==> config.mk <==
export PLATFORM = asap7
export DESIGN_NAME = mem_access_unit
export DESIGN_NICKNAME = d
export VERILOG_FILES = /design/src/rtl/mem_access_unit_pkg.sv /design/src/rtl/mem_lane_extract.sv /design/src/rtl/mem_access_unit.sv
export SDC_FILE = /design/constraint.sdc
export NUM_CORES = 1
export LEC_CHECK = 0
export BUFFER_PORTS_ARGS = -buffer_cell BUFx4_ASAP7_75t_R
export CORE_UTILIZATION = 30
export CORNER = WC
export DETAILED_ROUTE_END_ITERATION = 6
export PLACE_DENSITY = 0.59
export RECOVER_POWER = 25
export SETUP_SLACK_MARGIN = 50.0
export SYNTH_ARGS = -nofsm -noshare
export SYNTH_HDL_FRONTEND = slang
export SYNTH_SLANG_ARGS = --single-unit
==> constraint.sdc <==
# times in ps, capacitances in fF
create_clock -name i_clk -period 840 [get_ports i_clk]
set_clock_uncertainty 20 [all_clocks]
set_input_delay 0 -clock i_clk [delete_from_list [all_inputs] [get_ports i_clk]]
set_output_delay 0 -clock i_clk [all_outputs]
set_load 1 [all_outputs]
==> src/rtl/mem_access_unit_pkg.sv <==
`default_nettype none
// +---------------------------------------------------------------------------+
// | mem_access_unit_pkg : size encodings, FSM states, store lane merge helper |
// | Revision 1.0                                                              |
// +---------------------------------------------------------------------------+
package mem_access_unit_pkg;

  localparam logic [1:0] SIZE_BYTE = 2'b00;
  localparam logic [1:0] SIZE_HALF = 2'b01;
  localparam logic [1:0] SIZE_WORD = 2'b10;

  typedef enum logic [1:0] {
    ST_IDLE  = 2'd0,
    ST_LOAD  = 2'd1,
    ST_MERGE = 2'd2
  } state_e;

  // Replace the addressed byte/half lane of a memory word with store data.
  function automatic logic [31:0] merge_lane(input logic [31:0] word,
                                             input logic [31:0] wdata,
                                             input logic [1:0]  size,
                                             input logic [1:0]  off);
    logic [31:0] r;
    r = word;
    case (size)
      SIZE_BYTE: r[{off, 3'b000} +: 8]     = wdata[7:0];
      SIZE_HALF: r[{off[1], 4'b0000} +: 16] = wdata[15:0];
      default:   r = wdata;
    endcase
    return r;
  endfunction

endpackage
`default_nettype wire

==> src/rtl/mem_lane_extract.sv <==
`default_nettype none
// +---------------------------------------------------------------------------+
// | mem_lane_extract : combinational load lane select with sign/zero extend   |
// | Revision 1.0                                                              |
// +---------------------------------------------------------------------------+
module mem_lane_extract
  import mem_access_unit_pkg::*;
(
  input  logic [31:0] word_i,
  input  logic [1:0]  size_i,
  input  logic [1:0]  off_i,
  input  logic        unsigned_i,
  output logic [31:0] data_o
);

  logic [7:0]  byte_sel;
  logic [15:0] half_sel;

  always_comb begin
    byte_sel = word_i[{off_i, 3'b000} +: 8];
    half_sel = word_i[{off_i[1], 4'b0000} +: 16];
    case (size_i)
      SIZE_BYTE: data_o = {{24{~unsigned_i & byte_sel[7]}}, byte_sel};
      SIZE_HALF: data_o = {{16{~unsigned_i & half_sel[15]}}, half_sel};
      default:   data_o = word_i;
    endcase
  end

endmodule
`default_nettype wire

==> src/rtl/mem_access_unit.sv <==
`default_nettype none
// +---------------------------------------------------------------------------+
// | mem_access_unit : byte/half/word load-store unit with RMW sub-word stores |
// | Option MEM_ACCESS_ALIGN_CHECK_EN: flag misaligned requests on o_err.      |
// | Revision 1.0                                                              |
// +---------------------------------------------------------------------------+
module mem_access_unit
  import mem_access_unit_pkg::*;
#(
  parameter int RAM_WIDTH = 32,
  parameter int NB_DEPTH  = 10
) (
  input  logic                 i_clk,
  input  logic                 i_rst,
  input  logic                 i_valid,
  output logic                 o_ready,
  input  logic                 i_we,
  input  logic [1:0]           i_size,
  input  logic                 i_unsigned,
  input  logic [NB_DEPTH+1:0]  i_addr,
  input  logic [RAM_WIDTH-1:0] i_wdata,
  output logic [RAM_WIDTH-1:0] o_rdata,
  output logic                 o_rvalid,
  output logic                 o_err,
  output logic [NB_DEPTH-1:0]  o_ram_addr,
  output logic [RAM_WIDTH-1:0] o_ram_data,
  output logic                 o_ram_wea,
  output logic                 o_ram_ena,
  input  logic [RAM_WIDTH-1:0] i_ram_data
);

  state_e              state_q;
  logic [NB_DEPTH+1:0] addr_q;
  logic [1:0]          size_q;
  logic                unsigned_q;
  logic [31:0]         wdata_q;

  logic                accept;
  logic [1:0]          size_eff;
  logic                misalign_raw;
  logic                misalign;
  logic [NB_DEPTH+1:0] addr_eff;
  logic [31:0]         lane_data;

  assign o_ready  = (state_q == ST_IDLE) & ~i_rst;
  assign o_rvalid = (state_q == ST_LOAD) & ~i_rst;
  assign accept   = i_valid & o_ready;

  assign size_eff     = (i_size == 2'b11) ? SIZE_WORD : i_size;
  assign misalign_raw = ((size_eff == SIZE_HALF) & i_addr[0]) |
                        ((size_eff == SIZE_WORD) & (i_addr[1:0] != 2'b00));

`ifdef MEM_ACCESS_ALIGN_CHECK_EN
  logic err_q;

  assign misalign = misalign_raw;
  assign addr_eff = i_addr;

  // Misaligned requests are consumed without touching the RAM; flag them next cycle.
  always_ff @(posedge i_clk) begin
    if (i_rst) err_q <= 1'b0;
    else       err_q <= accept & misalign;
  end

  assign o_err = err_q & ~i_rst;
`else
  assign misalign = 1'b0;
  always_comb begin
    addr_eff = i_addr;
    if (misalign_raw) begin
      if (size_eff == SIZE_HALF) addr_eff[0]   = 1'b0;
      else                       addr_eff[1:0] = 2'b00;
    end
  end

  assign o_err = 1'b0;
`endif

  mem_lane_extract u_lane_extract (
    .word_i     (i_ram_data),
    .size_i     (size_q),
    .off_i      (addr_q[1:0]),
    .unsigned_i (unsigned_q),
    .data_o     (lane_data)
  );

  assign o_rdata = o_rvalid ? lane_data : '0;

  always_comb begin
    o_ram_ena  = 1'b0;
    o_ram_wea  = 1'b0;
    o_ram_addr = addr_eff[NB_DEPTH+1:2];
    o_ram_data = i_wdata;
    if (!i_rst) begin
      case (state_q)
        ST_IDLE: begin
          if (accept && !misalign) begin
            o_ram_ena = 1'b1;
            o_ram_wea = i_we & (size_eff == SIZE_WORD);
          end
        end
        ST_MERGE: begin
          o_ram_ena  = 1'b1;
          o_ram_wea  = 1'b1;
          o_ram_addr = addr_q[NB_DEPTH+1:2];
          o_ram_data = merge_lane(i_ram_data, wdata_q, size_q, addr_q[1:0]);
        end
        default: ;
      endcase
    end
  end

  always_ff @(posedge i_clk) begin
    if (i_rst) begin
      state_q    <= ST_IDLE;
      addr_q     <= '0;
      size_q     <= SIZE_WORD;
      unsigned_q <= 1'b0;
      wdata_q    <= '0;
    end else begin
      case (state_q)
        ST_IDLE: begin
          if (accept) begin
            addr_q     <= addr_eff;
            size_q     <= size_eff;
            unsigned_q <= i_unsigned;
            wdata_q    <= i_wdata;
            if (!misalign) begin
              if (!i_we)                      state_q <= ST_LOAD;
              else if (size_eff != SIZE_WORD) state_q <= ST_MERGE;
            end
          end
        end
        default: state_q <= ST_IDLE;
      endcase
    end
  end

endmodule
`default_nettype wire

==> key figures, run 1 <==
Floorplan
  • Core Box Area: 230 µm²
  • Die span in x: 17.3 µm
  • # IOs: 162
  • Die area: 299 µm²
  • Starting Density: 0.305
  • DIE HEIGHT: 17.3 µm
  • FP Rows: 56

Synth
  • Synth Register Bits: 49
  • Ys Warns: 1
  • Syn_area_per_cell: 0.117 µm²
  • Cell variety after synth: 35
  • Top FF cell, synth: DFFHQNx1
  • Synth async-reset ratio: 0
  • Synthesized net count: 684
  • Sequential share of the synthesized area: 0.204
  • Mapped Area: 70.2 µm²
  • Mapped Cells: 601

STA
  • Setup ws final: 116 ps
  • Final-report hold violation count: 0
  • Worst-Margin Slew: 307 ps
  • Slew headroom: 0.0419
  • Endpoints failing setup: 0
  • Period utilization: 0.862
  • Tmin final: 724 ps
  • Max Fclk: 1380 MHz
  • RSZ-0062 raised after global routing: no
  • Slew Viols, Final: 0
  • Setup TNS: 0 ps

Route
  • Via count: 6,560
  • DR iter-0 viols: 255
  • Wire per inst: 2.36 µm
  • Post-Route WL: 2160 µm
  • Post-route ant nets: 0
  • DRC: 0
  • Mean number of vias per cell: 7.19
  • Drt first pass iters: 4

Placement
  • Dpl cells: 785
  • Port buffer count: 160
  • Final HPWL DP: 1650 µm
  • Dpl ws: 225 ps
  • Final GP Congestion: 0.584

Pwr
  • PD cells: 1690 mW/mm²
  • Maximum vdd drop: 0.917 mV
  • P_leak: 1260 nW
  • Pwr Total: 156 µW

CTS
  • CTS sink cnt: 49
  • CTS tree: built
  • Worst-path clk slew: 48 ps
  • CTS buffer count: 5
  • CTS HTree Levels: 2
  • CTS Root Cell: BUFx4
  • CTS resizes: 0
  • Worst-Skew Late Latency: 88 ps
  • Max clock buf depth: 2

Global routing
  • First-pass GRT wire length: 3290 µm
  • Vias in the first global route: 6,132
  • Total gr overflow: 0
  • Gr usage total: 0.0862
  • Largest net degree at the start of global routing: 52

Worst setup path
  • CP max stage delay: 152 ps
  • Most used cell, CP: BUFx2
  • CP max stage cell: DFFHQNx2
  • Reg2reg start: state_q[0]
  • CP Max Fanout: 35
  • CP bufs+invs: 3
  • Flop2flop setup slack: 188 ps
  • Cells along the critical path: BUFx2 -> NAND2x1 -> OR3x1 -> BUFx2 -> NAND3x1 -> BUFx4
  • Crit-path leading delay family: buffers and inverters
  • Critical path type: reg -> out
  • Worst Reg-to-Reg Cells: 7
  • Crit Reg-Reg Endpoint: addr_q[0]
  • Crit start category: register
  • Data arrival time of the worst path: 704 ps
  • WP data required: 820 ps
  • Critical Path Sink Type: output pin

Final layout
  • Share of layout cells above drive strength 1: 0.589
  • Final net count: 883
  • Number of inserted diodes: 0
  • Multi-input logic area: 45.1 µm²
  • Fillcell total: 1,138
  • Layout area overhead: 31.4%
  • Reg area: 14.3 µm²
  • Non-filler cells, final: 913

Min path
  • Endpoint, Worst Hold: wdata_q[25]
  • HP Start: i_wdata[25]
  • Worst hold path type: in -> reg
  • Hold path depth: 4

Run
  • Max-cap violation count: 0

Run status
  • Outcome: complete, no violations
[cells in the final DEF, fill, tap and decap left out, types with 7 or more instances in the layout]
cell type    n
AND2x2      16
AND3x1      24
AND4x1      14
AO21x1      12
AO221x1     24
AO22x1       7
AOI21x1     16
BUFx2      129
BUFx4      165
DFFHQNx1    46
INVx1       49
NAND2x1     66
NAND3x2     12
NOR2x1      10
OA211x2     47
OA21x2      32
OA222x2      7
OA22x2      24
OAI21x1     23
OR2x2       26
OR3x1       18
OR4x1       11
[state kept, by name, summed over array words and instances (netlist names)]
register	count
wdata_q	32
addr_q	12
size_q	2
state_q	2
unsigned_q	1
[worst register-to-register path: cells and delay by family, from the launching register on]
kind | cells | stage delay [ps]
compound gates | 1 | 20
buf+inv | 4 | 248
simple gates | 2 | 228
flops | 1 | 124
[Yosys cell counts (16+ instances only)]
cell type / n / area, µm²
OA22x2: 24 / 3.50
INVx1: 50 / 2.19
OR3x1: 18 / 1.57
OA21x2: 32 / 3.27
DFFHQNx1: 49 / 14.3
OR2x2: 26 / 2.27
AO221x1: 24 / 3.50
BUFx2: 84 / 6.12
OAI21x1: 23 / 2.68
OA211x2: 47 / 5.48
AOI21x1: 16 / 1.87
AND2x2: 16 / 1.40
AND3x1: 24 / 2.10
NAND2x1: 66 / 5.77
[repair_timing]
action | CTS | global route
endpoints found under the hold margin | 49 | 5
endpoints found under the setup margin | 0 | 0
hold buffers | 115 | 5
setup buffers | 0 | 0
[logic make-up after synthesis]
family	Yosys count	share of synthesized area
simple gates	205	0.302
compound gates	194	0.340
buf+inv	152	0.153
flops	49	0.204
other cells	1	0.000623
[final cells by class]
cell class	instances	share of cell area
clock buffer	6	0.0103
clock inverter	2	0.00190
inverter	52	0.0253
multi-input combinational	399	0.489
sequential	49	0.155
tap	112	0.0354
tie	1	0.000474
timing repair buffer	292	0.282
[worst max-delay path by stage]
| stage | startpoint | endpoint | slack, ps | depth (start not counted) |
|---|---|---|---|---|
| final | size_q[1] | o_rdata[30] | 116 | 6 |
| after global routing | size_q[1] | o_rdata[30] | 89 | 6 |
| after CTS | size_q[1] | o_rdata[30] | 117 | 6 |
| after detailed placement | size_q[1] | o_rdata[30] | 225 | 6 |
| after global placement | size_q[1] | o_rdata[30] | 233 | 6 |
| after floorplan | state_q[0] | wdata_q[31] | 434 | 7 |
[power by group]
group | total [mW] | leakage, nW | switching, mW | internal, mW
sequential | 0.0618 | 136 | 0.00299 | 0.0586
clock | 0.0392 | 21.0 | 0.0203 | 0.0189
combinational | 0.0548 | 1100 | 0.0221 | 0.0316
total | 0.156 | 1260 | 0.0454 | 0.109
[through the flow]
stage                     hold slack [ps]  instance area [µm²]   util
after floorplan                     -28.7                 70.2      -
after global placement               16.9                 82.4  0.358
after detailed placement             18.0                 82.4  0.358
after CTS                           0.121                 91.9  0.399
after global routing               0.0417                 92.2  0.400
final                                4.86                 92.2  0.400
[per-layer routing]
| layer | wire length [µm] | share of wire | vias to the layer above | track usage |
|---|---|---|---|---|
| M1 | - | - | 2492 | - |
| M2 | 818 | 0.38 | 3450 | 0.199 |
| M3 | 1020 | 0.47 | 513 | 0.169 |
| M4 | 233 | 0.11 | 105 | 0.0280 |
| M5 | 85 | 0.039 | 0 | 0.0243 |
| M6 | 0 | 0 | 0 | 0 |
| M7 | 0 | 0 | - | 0 |
No activity file was read; power rests on OpenSTA's default activity.
==> run 2, diff against run 1 <==
--- a/config.mk
+++ b/config.mk
@@ -14,2 +14,3 @@
 export SETUP_SLACK_MARGIN = 50.0
+export SLEW_MARGIN = 20
 export SYNTH_ARGS = -nofsm -noshare
==> constraint.sdc (replaced) <==
# times in ps, capacitances in fF
create_clock -name i_clk -period 840 [get_ports i_clk]
set_clock_uncertainty 20 [all_clocks]
set_input_delay 84 -clock i_clk [delete_from_list [all_inputs] [get_ports i_clk]]
set_output_delay 84 -clock i_clk [all_outputs]
set_load 1 [all_outputs]
==> run 2 against run 1 <==
Against the previous run:
- die area did not move
- critical endpoint is now o_rdata[4]
- via count fell by 6.9%
- largest power group unchanged
- count of clock-buffer cells in the layout rose by 1
- sequential power fell by 0.8%
- maximum frequency fell by 3.3%
- largest cell class unchanged
==> key figures, run 2 (synthesis gave the netlist of run 1 again) <==
Run status
  • Outcome: complete, no violations

Route
  • Wire per inst: 2.62 µm
  • Post-route ant nets: 0
  • Post-Route WL: 2110 µm
  • DRC: 0
  • Wire length on M2: 794 µm
  • Mean number of vias per cell: 7.59
  • Drt first pass iters: 5
  • M4 wire length: 227 µm
  • M3 routed WL: 991 µm
  • DR iter-0 viols: 227
  • Via count: 6,107

Global routing
  • Total gr overflow: 0
  • First-pass GRT wire length: 3140 µm
  • Gr usage total: 0.0823
  • Vias in the first global route: 5,577
  • Largest net degree at the start of global routing: 54

Pwr
  • Sequential power share: 0.386
  • Logic pwr share: 0.304
  • PD cells: 1850 mW/mm²
  • Switching share of power: 0.279
  • Maximum vdd drop: 0.704 mV
  • Internal Power: 113 µW
  • Switching Power: 44.2 µW
  • P_leak: 1180 nW
  • Clock share of power: 0.310

Worst setup path
  • Critical path type: reg -> out
  • Worst Reg-to-Reg Cells: 5
  • Reg2reg start: state_q[1]
  • CP Max Fanout: 53
  • Critical Path Sink Type: output pin
  • Data arrival time of the worst path: 645 ps
  • Flop2flop setup slack: 205 ps
  • WP data required: 736 ps
  • Crit start category: register
  • Crit Reg-Reg Endpoint: wdata_q[13]

Floorplan
  • DIE HEIGHT: 17.3 µm
  • Die area: 299 µm²
  • Starting Density: 0.305
  • Die span in x: 17.3 µm
  • # IOs: 162
  • FP Rows: 56
  • Core Box Area: 230 µm²

STA
  • Slew Viols, Final: 0
  • Max Fclk: 1340 MHz
  • Worst-Margin Slew: 311 ps
  • Final-report hold violation count: 0
  • Slew headroom: 0.0278
  • RSZ-0062 raised after global routing: no
  • Endpoints failing setup: 0
  • Hold Slack: 9.27 ps
  • Period utilization: 0.892
  • Setup TNS: 0 ps
  • Tmin final: 749 ps

Placement
  • Final GP Congestion: 0.586
  • Port buffer count: 160
  • Final HPWL DP: 1660 µm
  • DP Area: 82.9 µm²

Min path
  • HP Start: i_we
  • Hold path depth: 2
  • Worst hold path type: in -> reg
  • Endpoint, Worst Hold: state_q[1]

Final layout
  • Max FFs per register: 32
  • Final net count: 775
  • Number of inserted diodes: 0
  • Biggest register: wdata_q
  • Final core utilization: 0.371
  • Layout area overhead: 21.8%
  • Fillcell total: 1,108
  • Biggest regs: wdata_q x32, addr_q x12
  • Commonest non-fill, non-tap cell in the layout: BUFx4
  • Share of layout cells above drive strength 1: 0.524
  • Most frequent cells in the layout: BUFx4 (165), NAND2x1 (66), INVx1 (50), OA211x2 (47), DFFHQNx1 (46)
  • Fin area: 85.5 µm²

CTS
  • CTS Root Cell: BUFx4
  • Worst-Skew Late Latency: 87 ps
  • CTS tree: built
  • Worst-path clk slew: 48 ps
  • CTS buffer count: 5
  • CTS HTree Levels: 2
  • CTS resizes: 0
  • Max clock buf depth: 2
  • CTS sink cnt: 49

Run
  • Max-cap violation count: 0
-- run 2: cell types whose count changed in the layout (fill, tap and decap cells not counted), sizes merged --
cell     previous run  this run
INV                54        52
CKINVDC             0         1
BUF               298       191
-- run 2: worst max path at each step --
| stage | slack, ps | cells after the start | start | end |
|---|---|---|---|---|
| finish | 91 | 7 | size_q[1] | o_rdata[4] |
| global route | 63 | 6 | size_q[1] | o_rdata[17] |
| CTS | 80 | 7 | addr_q[1] | o_rdata[30] |
| detailed placement | 189 | 7 | addr_q[1] | o_rdata[30] |
| global placement | 197 | 7 | addr_q[1] | o_rdata[30] |
| floorplan | 376 | 6 | state_q[1] | o_rdata[18] |
-- run 2: power groups by stage --
stage	registers (mW)	logic (mW)	clock network [mW]
floorplan	0.0630	0.0315	0
global placement	0.0636	0.0473	0
detailed placement	0.0637	0.0477	0
CTS	0.0614	0.0479	0.0496
global route	0.0615	0.0504	0.0511
finish	0.0613	0.0482	0.0491
-- run 2: repair_timing --
item                                   4_1_cts  5_1_grt
endpoints found under the hold margin        1        0
hold buffers                                 1        0
setup buffers                                0        4
setup endpoints to repair                    0       11
-- run 2: layer usage --
layer	GRT usage	vias up
M2	0.189	3280
M6	0	0
M7	0	-
M1	-	2279
M4	0.0254	95
M3	0.162	451
M5	0.0252	2
-- run 2: through the flow --
stage          setup slack (ps)  total power [mW]  instances
2_1_floorplan               376            0.0945        601
3_3_place_gp                197             0.111        787
3_5_place_dp                189             0.111        790
4_1_cts                    80.4             0.159        799
5_1_grt                    62.9             0.163        805
6_report                   91.0             0.159        805
-- run 2: final cells by class --
class,count,area (µm²),share of cell area
clock buffer,7,1.39,0.0162
multi-input combinational,399,45.1,0.528
timing repair buffer,184,18.7,0.218
clock inverter,1,0.350,0.00409
inverter,52,2.32,0.0271
tap,112,3.27,0.0382
sequential,49,14.3,0.168
tie,1,0.0437,0.000512
-- run 2: critical path, cell delays in order, from the launching register on --
cell	delay (ps)
DFFHQNx2	108
BUFx3	99
NAND2x2	39
BUFx2	99
NOR2x1	71
AO22x1	58
OA21x2	38
BUFx4	40
==> run 3, diff against run 2 <==
PLACE_DENSITY = default   (was 0.59)
PLACE_DENSITY_LB_ADDON = 0.15   (was default)
==> run 3 against run 2 <==
Against the previous run:
- count of clock-buffer cells in the layout is the same
- critical endpoint is now o_ram_data[14]
- global-route usage is 0.14 points higher
- design area decreased by 1.4%
- non-clock buffer count down 6
- clock power is 33% lower
- register-to-register slack improved by 4 ps
- largest power group unchanged
- sequential power hardly changed
==> key figures, run 3 (synthesis gave the netlist of run 1 again) <==
Run status
  • Outcome: complete, no violations

Worst setup path
  • Crit-path leading delay family: simple AND/OR/NAND/NOR gates
  • CP max stage delay: 131 ps
  • Data arrival time of the worst path: 640 ps
  • Crit start category: register
  • Critical Path Sink Type: output pin
  • WP data required: 736 ps
  • CP bufs+invs: 2
  • Cells along the critical path: BUFx3 -> NOR2x1 -> AND2x2 -> AO221x1 -> OA22x2 -> BUFx4
  • CP Max Fanout: 41
  • CP max stage cell: DFFHQNx2
  • Critical path type: reg -> out

Final layout
  • Most frequent cells in the layout: BUFx4 (165), NAND2x1 (66), INVx1 (50), OA211x2 (47), DFFHQNx1 (46)
  • Fin area: 84.3 µm²
  • Commonest non-fill, non-tap cell in the layout: BUFx4
  • Biggest regs: wdata_q x32, addr_q x12
  • Share of layout cells above drive strength 1: 0.520
  • Number of inserted diodes: 0
  • Biggest register: wdata_q
  • Final net count: 769
  • Layout area overhead: 20.1%
  • Max FFs per register: 32

Global routing
  • Gr usage total: 0.0838
  • First-pass GRT wire length: 3210 µm
  • Total gr overflow: 0
  • Vias in the first global route: 5,689
  • Largest net degree at the start of global routing: 50

Pwr
  • PD cells: 1690 mW/mm²
  • Maximum vdd drop: 0.585 mV
  • P_leak: 1160 nW

STA
  • Slew Viols, Final: 0
  • Max Fclk: 1340 MHz
  • Period utilization: 0.886
  • Tmin final: 744 ps
  • Endpoints failing setup: 0
  • Slew headroom: 0.0184
  • Worst-Margin Slew: 314 ps
  • RSZ-0062 raised after global routing: no
  • Final-report hold violation count: 0
  • Setup TNS: 0 ps

Route
  • Mean number of vias per cell: 7.48
  • DRC: 0
  • Wire per inst: 2.65 µm
  • Post-route ant nets: 0
  • Via count: 5,976
  • DR iter-0 viols: 150
  • Drt first pass iters: 4
  • Post-Route WL: 2120 µm

Min path
  • Worst hold path type: in -> reg

CTS
  • CTS resizes: 0
  • CTS HTree Levels: 2
  • CTS sink cnt: 49
  • CTS Root Cell: BUFx4
  • Worst-Skew Late Latency: 85 ps
  • Worst-path clk slew: 47 ps
  • CTS tree: built
  • Max clock buf depth: 2
  • CTS buffer count: 5

Placement
  • Final GP Congestion: 0.564
  • Port buffer count: 160
  • DP Area: 82.8 µm²
  • Final HPWL DP: 1680 µm

Floorplan
  • DIE HEIGHT: 17.3 µm
  • Die span in x: 17.3 µm
  • Die area: 299 µm²
  • # IOs: 162
  • Starting Density: 0.305
  • FP Rows: 56
  • Core Box Area: 230 µm²

Run
  • Max-cap violation count: 0
run 3: cell count changes in the layout (fill, tap and decap cells not counted):
| cell | before | now |
|---|---|---|
| BUFx6f | 1 | 3 |
| BUFx12 | 1 | 0 |
| BUFx3 | 5 | 4 |
| BUFx4f | 2 | 0 |
| INVx6 | 0 | 1 |
| BUFx12f | 1 | 2 |
| BUFx10 | 0 | 1 |
| BUFx2 | 14 | 10 |
| CKINVDCx6p67 | 1 | 0 |
| BUFx24 | 2 | 0 |
run 3: final timing paths:
| path | startpoint | to | slack, ps | cells after the start |
|---|---|---|---|---|
| setup reg to reg | state_q[1] | wdata_q[8] | 209 | 5 |
| hold reg to reg | wdata_q[22] | wdata_q[22] | 95 | 2 |
| setup / recovery | addr_q[1] | o_ram_data[14] | 96 | 6 |
| hold / removal | i_rst | addr_q[0] | 4 | 2 |
run 3: power by group:
part	leakage [nW]	internal (mW)	switching [mW]	total [mW]
Sequential	136	0.0586	0.00285	0.0616
Combinational	1010	0.0262	0.0205	0.0477
Clock	15.6	0.0140	0.0187	0.0328
run 3: layer usage:
metal	wire, µm	global-route usage	share of wire
M7	0	0	0
M4	220	0.0322	0.10
M2	833	0.194	0.39
M3	956	0.156	0.45
M6	0	0	0
M5	106	0.0290	0.050
run 3: timing repair:
item	4_1_cts	5_1_grt
endpoints found under the setup margin	3	0
hold buffers	0	0
setup buffers	1	0
run 3: final cells by class:
class	instances	area (µm²)
repair buffers	178	18.3
fillers	1168	146
clock buffers	7	0.787
multi-input cells	399	45.1
well taps	112	3.27
inverters	52	2.32
tie cells	1	0.0437
flip-flops and latches	49	14.3
clock inverters	1	0.117
run 3: per-stage QoR:
stage	setup WS, ps	instances	hold WS, ps	total power [mW]	util
final	95.5	799	4.07	0.142	0.366
after global routing	71.9	799	1.74	0.147	0.366
after CTS	61.2	797	2.47	0.143	0.364
after detailed placement	138	788	93.6	0.111	0.359
after global placement	147	788	93.5	0.111	0.359
after floorplan	376	601	55.3	0.0945	-
run 3: worst register-to-register path, stage delays in order, from the launching register on:
cell,delay (ps)
DFFHQNx1,110
INVx1,54
OR4x1,108
BUFx2,187
OR2x2,90
OA211x2,40
